--- config.mk ---
export PLATFORM = ihp-sg13g2
export DESIGN_NAME = difftest_step_gate
export DESIGN_NICKNAME = d
export VERILOG_FILES = /design/src/rtl/difftest_step_pkg.sv /design/src/rtl/difftest_step_fifo.sv /design/src/rtl/difftest_step_gate.sv
export SDC_FILE = /design/constraint.sdc
export NUM_CORES = 1
export LEC_CHECK = 0
export ABC_AREA = 1
export BUFFER_PORTS_ARGS = -buffer_cell sg13g2_buf_2
export CAP_MARGIN = 20
export CORE_MARGIN = 22
export CORE_UTILIZATION = 55
export DETAILED_ROUTE_END_ITERATION = 7
export PLACE_DENSITY_LB_ADDON = 0.25
export SYNTH_ARGS = -nofsm -noshare
export SYNTH_HDL_FRONTEND = slang
export SYNTH_SLANG_ARGS = --single-unit
--- constraint.sdc ---
create_clock -name clock -period 2.9 [get_ports clock]
set_clock_uncertainty 0.2 [all_clocks]
set_input_delay 0 -clock clock [delete_from_list [all_inputs] [get_ports clock]]
set_output_delay 0 -clock clock [all_outputs]
set_load 0.01 [all_outputs]
--- src/rtl/difftest_step_pkg.sv ---
// Shared types and widths for the difftest step gate.
// The queue entry pairs the cycle timestamp with the commit-step count.
package difftest_step_pkg;

    localparam int STEP_WIDTH_DEF = 8;
    localparam int CYC_WIDTH_DEF  = 32;
    localparam int DEPTH_DEF      = 16;

    typedef struct packed {
        logic [CYC_WIDTH_DEF-1:0]  cycle;
        logic [STEP_WIDTH_DEF-1:0] step;
    } step_entry_t;

    // One extra bit so the counter can represent a completely drained queue.
    function automatic int outstanding_width(input int depth);
        return $clog2(depth) + 1;
    endfunction

    localparam int OUTSTANDING_WIDTH_DEF = outstanding_width(DEPTH_DEF);

endpackage

--- src/rtl/difftest_step_fifo.sv ---
// Synchronous FIFO of step entries; a write is visible at the head one cycle later.
// Pointers carry a wrap bit so full/empty come from a plain pointer compare.
module difftest_step_fifo
    import difftest_step_pkg::*;
#(
    parameter int DEPTH = DEPTH_DEF
) (
    input  logic        clock,
    input  logic        reset,
    input  logic        push,
    input  step_entry_t push_entry,
    input  logic        pop,
    output logic        full,
    output logic        empty,
    output step_entry_t head
);

    localparam int AW = $clog2(DEPTH);

    logic [AW:0] wr_ptr;
    logic [AW:0] rd_ptr;
    step_entry_t mem [DEPTH];

    always_ff @(posedge clock) begin
        if (!reset) begin
            wr_ptr <= '0;
            rd_ptr <= '0;
        end else begin
            if (push) wr_ptr <= wr_ptr + 1'b1;
            if (pop)  rd_ptr <= rd_ptr + 1'b1;
        end
    end

    always_ff @(posedge clock) begin
        if (push) mem[wr_ptr[AW-1:0]] <= push_entry;
    end

    assign empty = (wr_ptr == rd_ptr);
    assign full  = (wr_ptr[AW] != rd_ptr[AW]) && (wr_ptr[AW-1:0] == rd_ptr[AW-1:0]);
    assign head  = mem[rd_ptr[AW-1:0]];

endmodule

--- src/rtl/difftest_step_gate.sv ---
// Queues timestamped non-zero commit steps for a host checker and tracks its answers.
// Raises a sticky failure on a failed check, a lost step or a response with nothing outstanding.
module difftest_step_gate
    import difftest_step_pkg::*;
#(
    parameter int STEP_WIDTH = STEP_WIDTH_DEF,
    parameter int DEPTH      = DEPTH_DEF,
    parameter int CYC_WIDTH  = CYC_WIDTH_DEF
) (
    input  logic                    clock,
    input  logic                    reset,
    input  logic [STEP_WIDTH-1:0]   step,
    output logic                    out_valid,
    input  logic                    out_ready,
    output logic [STEP_WIDTH-1:0]   out_step,
    output logic [CYC_WIDTH-1:0]    out_cycle,
    input  logic                    resp_valid,
    input  logic                    resp_fail,
    output logic                    simv_result,
    output logic                    overflow,
    output logic [$clog2(DEPTH):0]  outstanding
);

    localparam int OW = outstanding_width(DEPTH);
    localparam logic [OW-1:0] OUT_MAX = '1;

    logic [CYC_WIDTH-1:0] cycle_cnt;
    logic                 fifo_full;
    logic                 fifo_empty;
    step_entry_t          head;
    step_entry_t          push_entry;
    logic                 step_vld;
    logic                 pop;
    logic                 push;
    logic                 drop;
    logic                 resp_err;
    logic [OW-1:0]        outstanding_nxt;

    assign step_vld = (step != '0);
    assign pop      = out_valid && out_ready;
    // A full queue still accepts a step when the head leaves in the same cycle.
    assign push     = step_vld && (!fifo_full || pop);
    assign drop     = step_vld && fifo_full && !pop;

    assign push_entry.cycle = cycle_cnt;
    assign push_entry.step  = step;

    difftest_step_fifo #(
        .DEPTH (DEPTH)
    ) u_fifo (
        .clock      (clock),
        .reset      (reset),
        .push       (push),
        .push_entry (push_entry),
        .pop        (pop),
        .full       (fifo_full),
        .empty      (fifo_empty),
        .head       (head)
    );

    assign out_valid = !fifo_empty;
    assign out_step  = out_valid ? head.step  : '0;
    assign out_cycle = out_valid ? head.cycle : '0;

    always_comb begin
        outstanding_nxt = outstanding;
        resp_err        = 1'b0;
        if (pop && !resp_valid) begin
            // Saturate rather than wrap if the host stops answering.
            if (outstanding != OUT_MAX) outstanding_nxt = outstanding + 1'b1;
        end else if (!pop && resp_valid) begin
            if (outstanding == '0) resp_err = 1'b1;
            else                   outstanding_nxt = outstanding - 1'b1;
        end
    end

    always_ff @(posedge clock) begin
        if (!reset) begin
            cycle_cnt   <= '0;
            outstanding <= '0;
            overflow    <= 1'b0;
            simv_result <= 1'b0;
        end else begin
            cycle_cnt   <= cycle_cnt + 1'b1;
            outstanding <= outstanding_nxt;
            if (drop) overflow <= 1'b1;
            if (drop || resp_err || (resp_valid && resp_fail)) simv_result <= 1'b1;
        end
    end

endmodule

# Word level (Yosys, flattened, before mapping)
# Memory sizes are Yosys's and may differ from the RTL's. A register that Yosys moved wholly into a read port is not among the register bits.
# Cells that the tools add are included.
# totals
register_bits,49
mem_bits_rw,640
in_bits,13
wordCells,50
n_memories,1
# mem_list
name,words,width,rd,rd_ports_with_merged_regs,wr,line,text
u_fifo.mem,16,40,1,1,1,difftest_step_fifo.sv:22,step_entry_t mem [DEPTH];
# op_classes
add_sub_neg,5
n_eq_ne,6
n_mux,13
reduce_logical,19
# op_table
operator,count
adder 32 x 1 -> 32 bit (second input constant),1
two-way mux 32 bit,1
two-way mux 5 bit,4
adder 5 x 1 -> 5 bit (second input constant),3
logical AND 1 bit,8
two-way mux 4 bit,2
two-way mux 8 bit,1
nonzero test 8 bit,1
equality test 5 bit,1
logical NOT 5 bit,1
two-way mux 1 bit,5
inequality test 5 bit (second input constant),1
subtractor 5 x 1 -> 5 bit (second input constant),1
equality test 4 bit,1
logical NOT 1 bit,4
logical OR 1 bit,3
AND reduction 3 bit,1
inequality test 2 x 1 -> 1 bit (second input constant),1
inequality test 2 bit (second input constant),1
nonzero test 2 bit,1
inequality test 1 bit,1

# Longest topological paths before layout
# Gate-level depths: netlist (run 1).
# logic_depth
word_depth,9
depth_mapped,17
mapped_depth_nobuf,15

# Cells and area by module
# A second synthesis (run 1) with hierarchy kept.
# unflattened
cells_unflattened,4129
area_unflattened_um2,64434.8
# by_module_without_submodules
module,instances,cells_per_inst,area_per_inst_um2
difftest_step_fifo,1,3861,60575.6
difftest_step_gate,1,268,3859.2

# Worst setup path after synthesis (run 1)
# Ideal clock, no wire load.
# synth_timing
path_kind,register to register
startpoint,reg cycle_cnt[0]
endpoint,reg cycle_cnt[30]
setup_time_ps,118
t_arrival_ps,2137
setup_slack_ps,444
stages_incl_launch_ff,18
n_path_buf,2
cell_sequence,dfrbpq_1 -> buf_8 -> nand2_2 -> nor3_2 -> nand4_1 -> nor3_2 -> nand4_1 -> nor3_2 -> nand4_1 -> nor3_2 -> nand3_1 -> buf_4 -> nor3_2 -> nand3_1 -> nor3_2 -> and2_1 -> nor2_2 -> nor2_2
# synth_between
elab_chain_cells,1
# synth_rtl
item,line,text
from (decl),difftest_step_gate.sv:27,logic [CYC_WIDTH-1:0] cycle_cnt;
from (signal assigned),difftest_step_gate.sv:84,cycle_cnt <= cycle_cnt + 1'b1;
adder 32 x 1 -> 32 bit,difftest_step_gate.sv:84,
# Every way passes these cells.
# A chain may end at the register's enable or synchronous reset.

# Worst setup path in the final report (run 1)
# layout_timing
startpoint,reg cycle_cnt[1]
endpoint,reg cycle_cnt[30]
# Same word-level chain as after synthesis.

==> results.md, run 1 <==
* Status: finished with violations
* Failing checks: fanout limit, setup timing
* Register Area at 0.03395 mm²
* Routed len/inst at 26.29 µm
* Port-buffer cells at 60
* Vias per inst at 5.983
* Avg Inst Size Synth at 16.28 µm²
* CP required at 2930 ps
* Hold depth at 4
* Post-synth cell types at 26
* Post-DP HPWL at 89630 µm
* DRC Markers at 0
* Worst vdd ir at 10.01 mV
* Worst-Skew Late Latency at 350 ps
* Share of the synthesized area in the top cell type at 58.61%
* Max-fanout violation count at 1
* Synthesis Warnings at 1
* Crit Path Category: reg -> reg
* Worst Hold Class: in -> reg
* Root Buffer: buf_16
* Crit path launch type: register
* Capturing point of the worst reg2reg path: cycle_cnt[30]
* Seq/Total Area, Yosys at 58.61%
* CTS clk-pin slew, worst paths at 20 ps
* Tap cells at 0
* Max-cap violations at 0
* Pwr Density at roughly 330 mW/mm²
* Gr ovfl total at 0
* Ranking of synthesized cells by area: dfrbpq_1, nand2_1, o21ai_1
* # IOs at roughly 60
* DRT Metal2 WL at 61520 µm
* Seq cells post-synth at 693
* Via count at approximately 28000
* Register-to-Register Path Depth at 17
* Area of the multi-input gates at between 0.02 and 0.025 mm²
* GR Util All Layers at 11.50%
* R2R setup slack at -70 ps
* CTS sink count at 693
* Clock Path Buffers at 3
* Overall die height at 368.5 µm
* Syn Inst Count at approximately 3600
* Worst hold start: step[1]
* Most frequent CP cell: nor3_2
* Nets at 4661
* CTS tree: built
* Antenna violations before repair at 0
* Area Growth Syn to Fin at 21.91%
* Drt total wl at about 120000 µm
* Antenna diodes at 0
* Rows at 85
* Routed Antenna Nets at 0
* CTS buffer count at 104
* Max_slew headroom at approximately 75%
* Gpl congestion at 0.4909
* Setup ws final at -70.26 ps
* Final setup viols at 4
* Number of global-route vias before repair at ~27000
* Layout Cells excl Fill at 4656
* Fillers at 4974
* Arrival @ worst endpoint at 3000 ps
* Core Footprint at 0.1041 mm²
* Commonest cells after routing, fill and taps aside: nand2_1, tiehi, dfrbpq_1, o21ai_1, buf_1
* Fmax at about 340 MHz
* Cells after DPL at 4492
* First-pass GRT wire length at about 190000 µm
* Starting Density at 55.64%
* Max Used Layer: Metal5
* Die Span X at 368.5 µm
* Metal4 WL at 5825 µm
* Critical-path maximum fanout at 5
* Commonest non-fill, non-tap cell in the layout: nand2_1
* Endpoint with the worst hold slack: u_fifo.mem[2][1]
* Fin Setup TNS at -179.2 ps
* Final Hold Viols at 0
* Cell area after synthesis at slightly below 0.06 mm²
* Final period utilization at 102.4%
* CP max stage cell: nand3_1
* Largest net degree at the start of global routing at 17
* Finished Core Util at roughly 68%
* Share of layout cells above drive strength 1 at 5.090%
* H-tree levels at 4
* Reg2Reg Launch Point: cycle_cnt[1]
* Unrepaired setup endpoints after global routing: yes
* DRC marker count from the first detailed-route iteration at 1687
* Final Max Tran Viols at 0
* Critical Path Sink Type: register
* Lkg Pwr at 2474 nW
* Minimum clock period at around 3000 ps
* Synth area leader: dfrbpq_1
* Crit-path max cell delay at around 230 ps
* Die area at 0.1358 mm²
* Crit path cell chain: nand2_2, nor3_2, nand4_1, nor3_2, nand4_1, buf_2, nor3_2, nand4_1, buf_2, nor3_2, nand3_1, nor3_2, nand3_1, nor3_2, and2_1, nor2_2, nor2_2
* TritonRoute pass-1 iters at 5
* Worst-margin pin slew at 631.6 ps
* Metal3 WL post-DR at 54950 µm
## power breakdown
group / internal [mW] / total [mW] / switching [mW]
Clock: 5.68 / 8.55 / 2.88
Combinational: 0.401 / 1.32 / 0.922
Sequential: 13.4 / 13.6 / 0.138
Total: 19.5 / 23.4 / 3.93
## metal layers
layer	global-route usage, %	vias to the layer above
Metal4	0.3816	18
Metal2	27.91	12780
Metal5	0	-
Metal1	-	14180
Metal3	18.66	887
## synth_stat cells
cell type / instances
nand2_1: 941
dfrbpq_1: 693
o21ai_1: 644
a21oi_1: 386
buf_1: 338
nor3_1: 145
a221oi_1: 144
nor2_1: 119
inv_1: 105
nand3_1: 6
nor3_2: 6
xor2_1: 5
inv_2: 4
nand2_2: 3
nand4_1: 3
nor2b_1: 3
nor4_1: 3
nor2_2: 2
and2_1: 1
and3_1: 1
buf_4: 1
buf_8: 1
nand3b_1: 1
nor2b_2: 1
tiehi: 1
xnor2_1: 1
## kinds of logic (layout without fill, tap and decap cells)
logic type | Yosys count | in the layout | synth area share [%]
buf+inv | 449 | 855 | 5.338
simple gates | 1235 | 1235 | 16.15
xor+xnor | 6 | 6 | 0.1504
flops | 693 | 693 | 58.61
other cells | 1 | 693 | 0.01253
compound gates | 1174 | 1174 | 19.74
## worst max path at each step
stage	startpoint	endpoint	slack, ps	cells after the start
finish	cycle_cnt[1]	cycle_cnt[30]	-70	17
global route	cycle_cnt[0]	cycle_cnt[30]	-210	17
CTS	cycle_cnt[0]	cycle_cnt[30]	80	17
detailed placement	cycle_cnt[0]	cycle_cnt[30]	-90	15
global placement	cycle_cnt[0]	cycle_cnt[30]	30	15
floorplan	cycle_cnt[0]	cycle_cnt[30]	440	17
## flip-flops by register name, indices dropped and copies added, names as in the netlist, named ones only
name / flops
cycle_cnt: 32
outstanding: 5
overflow: 1
simv_result: 1
u_fifo.mem: 640
u_fifo.rd_ptr: 5
u_fifo.wr_ptr: 5
## timing repair
action,in CTS,in global routing
resized for setup,0,7
hold buffers,17,0
setup buffers,4,29
hold endpoints to repair,125,0
pin swaps,1,12
setup endpoints to repair,3,7
## layout make-up
class / instances / area share, %
tie cells: 693 / 7.122
clock buffers: 114 / 7.292
multi-input cells: 2415 / 29.58
flip-flops and latches: 693 / 48.08
inverters: 109 / 0.8556
repair buffers: 632 / 7.068
## critical path, delay by kind of cell (launching register included)
kind                   cells  cell delay, ps
buffers and inverters      2             250
AND/OR/NAND/NOR           15            2220
flip-flops                 1             190
## through the flow
stage          setup WS (ps)  cell area (µm²)  total power [mW]  hold WS, ps
2_1_floorplan          444.4            62950             14.41       -88.49
3_3_place_gp           28.52            64930             14.88       -22.77
3_5_place_dp          -92.16            64930             14.91       -17.08
4_1_cts                76.05            70390             23.40        3.064
5_1_grt               -205.3            70620             23.95        6.778
6_report              -70.26            70620             23.43        75.45
Power figures use the tool's default switching activity.
==> run 2, diff against run 1 <==
==> constraint.sdc (replaced) <==
create_clock -name clock -period 3.41 [get_ports clock]
set_clock_uncertainty 0.2 [all_clocks]
set_input_delay 0 -clock clock [delete_from_list [all_inputs] [get_ports clock]]
set_output_delay 0 -clock clock [all_outputs]
set_load 0.01 [all_outputs]
==> results.md, run 2 (synthesis results as in run 1) <==
* Clock Path Buffers at 3
* Routed Antenna Nets at 0
* CTS tree: built
* Rows at 85
* Gr ovfl total at 0
* Final setup viols at 0
* Arrival @ worst endpoint at 2980 ps
* DRC Markers at 0
* CTS buffer count at 104
* Max_slew headroom at 81.63%
* Unrepaired setup endpoints after global routing: no
* Crit Path Category: reg -> reg
* H-tree levels at 4
* Overall die height at 368.5 µm
* Lkg Pwr at 2510 nW
* DRC marker count from the first detailed-route iteration at 1637
* Core Footprint at 0.1041 mm²
* Via count at 27490
* Pwr Density at 284.4 mW/mm²
* First-pass GRT wire length at ~190000 µm
* Crit path launch type: register
* Nets at 4587
* Area of the multi-input gates at 0.02088 mm²
* Critical-path maximum fanout at 5
* Critical Path Sink Type: register
* Antenna diodes at 0
* Tap cells at 0
* Power Total at 19.89 mW
* Starting Density at 55.64%
* Fin Setup TNS at 0 ps
* Die Span X at 368.5 µm
* Commonest non-fill, non-tap cell in the layout: nand2_1
* Largest net degree at the start of global routing at 17
* Worst vdd ir at 9.946 mV
* Area Growth Syn to Fin at 20.73%
* Worst-margin pin slew at 460.7 ps
* Worst Hold Class: in -> reg
* Number of global-route vias before repair at about 27000
* Root Buffer: buf_16
* Final Max Tran Viols at 0
* GR Util All Layers at between 10% and 20%
* Fmax at 339.3 MHz
* Final Hold Slack at approximately 57 ps
* Drt total wl at 120100 µm
* Failing checks: fanout limit
* Max-fanout violation count at 1
* Die area at between 0.1 and 0.15 mm²
* Commonest cells after routing, fill and taps aside: nand2_1, dfrbpq_1, tiehi, o21ai_1, buf_1
* TritonRoute pass-1 iters at 5
* Final period utilization at 86.42%
* Post-DP HPWL at ~89000 µm
* PostCTS Resize Cnt at 0
* Vias per inst at 5.999
* Gpl congestion at slightly below 0.5
* Worst-Skew Late Latency at between 300 and 400 ps
* Register Area at about 0.034 mm²
* Final Hold Viols at 0
* # IOs at ~60
* Finished Core Util at 67.18%
* CTS clk-pin slew, worst paths at approximately 20 ps
* Port-buffer cells at 60
* Status: finished with violations
* Minimum clock period at 2947 ps
* Antenna violations before repair at 0
* CTS sink count at 693
* CP required at approximately 3400 ps
* Fillers at between 4000 and 5000
* Largest register FFs at 640
* Share of layout cells above drive strength 1 at around 4.4%
* Routed len/inst at 26.21 µm
* Max-cap violations at 0
## run 2: metrics by stage
| stage | area (µm²) | std cells | setup WS [ps] |
|---|---|---|---|
| final | 69930 | 4582 | 463.0 |
| after CTS | 69930 | 4582 | 463.1 |
| after floorplan | 62950 | 4250 | 954.4 |
| after global placement | 64560 | 4454 | 595.8 |
| after global routing | 69930 | 4582 | 150.0 |
| after detailed placement | 64560 | 4454 | 473.7 |
## run 2: what timing repair did
action | 4_1_cts | 5_1_grt
setup buffers | 0 | 0
endpoints found under the hold margin | 135 | 0
hold buffers | 14 | 0
## run 2: metal layers
metal / vias up / track usage (%) / wire, µm
Metal2: 12730 / 27.08 / 60700
Metal5: - / 0.01494 / 117
Metal4: 9 / 0.1955 / 4293
Metal3: 736 / 19.01 / 54980
Metal1: 14010 / - / -
## run 2: area by class of cell
cell class                 instances  area share (%)
multi-input combinational       2415           29.85
timing repair buffer             558           6.190
sequential                       693           48.54
inverter                         109          0.8588
tie                              693           7.192
clock buffer                     114           7.363
## run 2: power by group
part | internal, mW | switching [mW] | total, mW
sequential | 11.4 | 0.115 | 11.5
combinational | 0.322 | 0.774 | 1.10
clock | 4.83 | 2.44 | 7.27
## run 2: final timing paths
| kind | from | endpoint | slack, ps | cells past startpoint |
|---|---|---|---|---|
| max | cycle_cnt[0] | cycle_cnt[30] | 460 | 15 |
| min reg2reg | u_fifo.mem[8][12] | u_fifo.mem[8][12] | 80 | 2 |
| max reg2reg | cycle_cnt[0] | cycle_cnt[30] | 460 | 15 |
| min | reset | outstanding[4] | 60 | 4 |
## run 2: critical path, cell delays in order (launching register included)
cell and delay [ps]:
dfrbpq_1 210, nand2_2 80, nor3_2 140, nand4_1 220, nor3_2 170, nand4_1 210, nor3_2 190, nand4_1 210
nor3_2 180, nand3_1 220, nor3_2 170, nand3_1 190, nor3_2 200, and2_1 150, nor2_2 40, nor2_2 40
==> run 3, diff against run 2 <==
--- a/config.mk
+++ b/config.mk
@@ -12,6 +12,7 @@
 export CORE_UTILIZATION = 55
 export DETAILED_ROUTE_END_ITERATION = 7
 export PLACE_DENSITY_LB_ADDON = 0.25
+export REMOVE_ABC_BUFFERS = 1
 export SYNTH_ARGS = -nofsm -noshare
 export SYNTH_HDL_FRONTEND = slang
 export SYNTH_SLANG_ARGS = --single-unit
==> results.md, run 3 (synthesis results as in run 1) <==
* Status: finished with violations
* Failing checks: fanout limit
* Share of layout cells above drive strength 1 at ~4.4%
* Port-buffer cells at 60
* DRC Markers at 0
* Via count at 27290
* Largest register FFs at 640
* Setup ws final at 489.2 ps
* WP buf/inv at 0
* First-pass GRT wire length at roughly 180000 µm
* # IOs at slightly above 60
* Worst Hold Class: in -> reg
* Overall die height at 368.5 µm
* Drt total wl at 118500 µm
* Die area at 0.1358 mm²
* CTS sink count at around 690
* GR Util All Layers at 11.21%
* CP required at roughly 3400 ps
* Post-route cell area at 0.07001 mm²
* PostCTS Resize Cnt at 0
* Gate power share at 5.5%
* Most frequent CP cell: nor3_2
* Metal3 WL post-DR at 54290 µm
* H-tree levels at 4
* Tap cells at 0
* Endpoint with the worst hold slack: u_fifo.mem[0][7]
* Vias per inst at 5.947
* Net Switching at ~3.3 mW
* Placed cell area at about 0.065 mm²
* Worst slack, placed at 533.4 ps
* Layout Cells excl Fill at 4589
* Commonest cells after routing, fill and taps aside: nand2_1, dfrbpq_1, tiehi, o21ai_1, buf_1
* Pwr Density at 283.8 mW/mm²
* Worst vdd ir at around 6.4 mV
* Worst hold start: step[7]
* Part of the power in the clock network at 36.5%
* Clock Path Buffers at 3
* Cells after DPL at 4456
* Root Buffer: buf_16
* Max_slew headroom at 78.08%
* Lkg Pwr at 2499 nW
* DRC marker count from the first detailed-route iteration at around 1500
* Crit path launch type: register
* Starting Density at between 50% and 60%
* Max-fanout violation count at 1
* Core Footprint at 0.1041 mm²
* CTS buffer count at roughly 100
* Unrepaired setup endpoints after global routing: no
* Final Hold Slack at between 70 and 80 ps
* Largest net degree at the start of global routing at 17
* Family with the most delay on the worst path: simple AND/OR/NAND/NOR gates
* Pint at roughly 17 mW
* Sequential Power Share at 58.0%
* Die Span X at 368.5 µm
* CP max stage cell: nand4_1
* Gr ovfl total at 0
* Antenna diodes at 0
* Capturing point of the worst reg2reg path: cycle_cnt[30]
* Final Hold Viols at 0
* Critical-path maximum fanout at 5
* Finished Core Util at just under 70%
* Gpl congestion at roughly 0.48
* Register-to-Register Path Depth at 15
* Area of the multi-input gates at 0.02088 mm²
* Number of global-route vias before repair at 27110
* Sw Ratio at 16.62%
* Reg2Reg Launch Point: cycle_cnt[0]
* Final period utilization at 85.65%
* Final Max Tran Viols at 0
* TritonRoute pass-1 iters at 5
* CTS tree: built
* Worst-margin pin slew at 549.5 ps
* Crit-path max cell delay at 250 ps
* Register Area at 0.03395 mm²
* Rows at 85
* Crit Path Category: reg -> reg
* Minimum clock period at 2921 ps
* Crit path cell chain: nand2_2, nor3_2, nand4_1, nor3_2, nand4_1, nor3_2, nand4_1, nor3_2, nand3_1, nor3_2, nand3_1, nor3_2, and2_1, nor2_2, nor2_2
* Fmax at 342.4 MHz
* Hold depth at 4
* Final setup viols at 0
* Antenna violations before repair at 0
* Max-cap violations at 0
* CTS clk-pin slew, worst paths at 20 ps
* Worst-Skew Late Latency at 350 ps
* Nets at approximately 4600
* R2R setup slack at 490 ps
* Metal4 WL at 5098 µm
* DRT Metal2 WL at roughly 60000 µm
* Area Growth Syn to Fin at 20.87%
* Critical Path Sink Type: register
* Routed len/inst at 25.83 µm
* Routed Antenna Nets at 0
* Arrival @ worst endpoint at around 2900 ps
* Commonest non-fill, non-tap cell in the layout: nand2_1
* Fillers at 5048
* Post-DP HPWL at 87790 µm
## run 3: changes by cell type in the layout (fill, tap and decap cells not counted), sizes merged
cell         before  now
buf             658  660
dlygate4sd3      14   19
## run 3: timing repair
action                                 in CTS  in global routing
hold buffers                               19                  0
setup buffers                               0                  0
endpoints found under the hold margin     105                  0
## run 3: through the flow
stage,setup TNS (ps),power [mW]
floorplan,-210440,12.23
global placement,0,12.62
detailed placement,0,12.65
CTS,0,19.88
global route,0,20.33
finish,0,19.87
## run 3: how the worst max path moves through the flow
| stage | from | end | slack [ps] | cells after the start |
|---|---|---|---|---|
| finish | cycle_cnt[0] | cycle_cnt[30] | 490 | 15 |
| global route | cycle_cnt[0] | cycle_cnt[30] | 210 | 15 |
| CTS | cycle_cnt[0] | cycle_cnt[30] | 510 | 15 |
| detailed placement | cycle_cnt[0] | cycle_cnt[30] | 530 | 15 |
| global placement | cycle_cnt[0] | cycle_cnt[30] | 630 | 15 |
| floorplan | register | out_cycle[17] | -5390 | 5 |
## run 3: layout make-up
cell class | count | area share, %
sequential | 693 | 48.49
multi-input combinational | 2415 | 29.82
clock buffer | 114 | 7.355
tie | 693 | 7.184
timing repair buffer | 565 | 6.297
inverter | 109 | 0.8578
## run 3: routing by layer
metal   share of wire (%)  track usage, %
Metal2                 50           26.85
Metal5              0.076               0
Metal3                 46           18.62
Metal4                4.3          0.1800
## run 3: power groups by stage
stage | logic, mW | clock network, mW | registers (mW)
2_1_floorplan | 0.591 | 0 | 11.6
3_3_place_gp | 1.01 | 0 | 11.6
3_5_place_dp | 1.04 | 0 | 11.6
4_1_cts | 1.07 | 7.28 | 11.5
5_1_grt | 1.22 | 7.56 | 11.5
6_report | 1.08 | 7.26 | 11.5
## run 3: worst reg2reg max path, stage delays in order, from the launching register on
cell	delay, ps
dfrbpq_1	220
nand2_2	90
nor3_2	130
nand4_1	210
nor3_2	170
nand4_1	250
nor3_2	170
nand4_1	230
nor3_2	160
nand3_1	190
nor3_2	160
nand3_1	190
nor3_2	210
and2_1	160
nor2_2	40
nor2_2	40
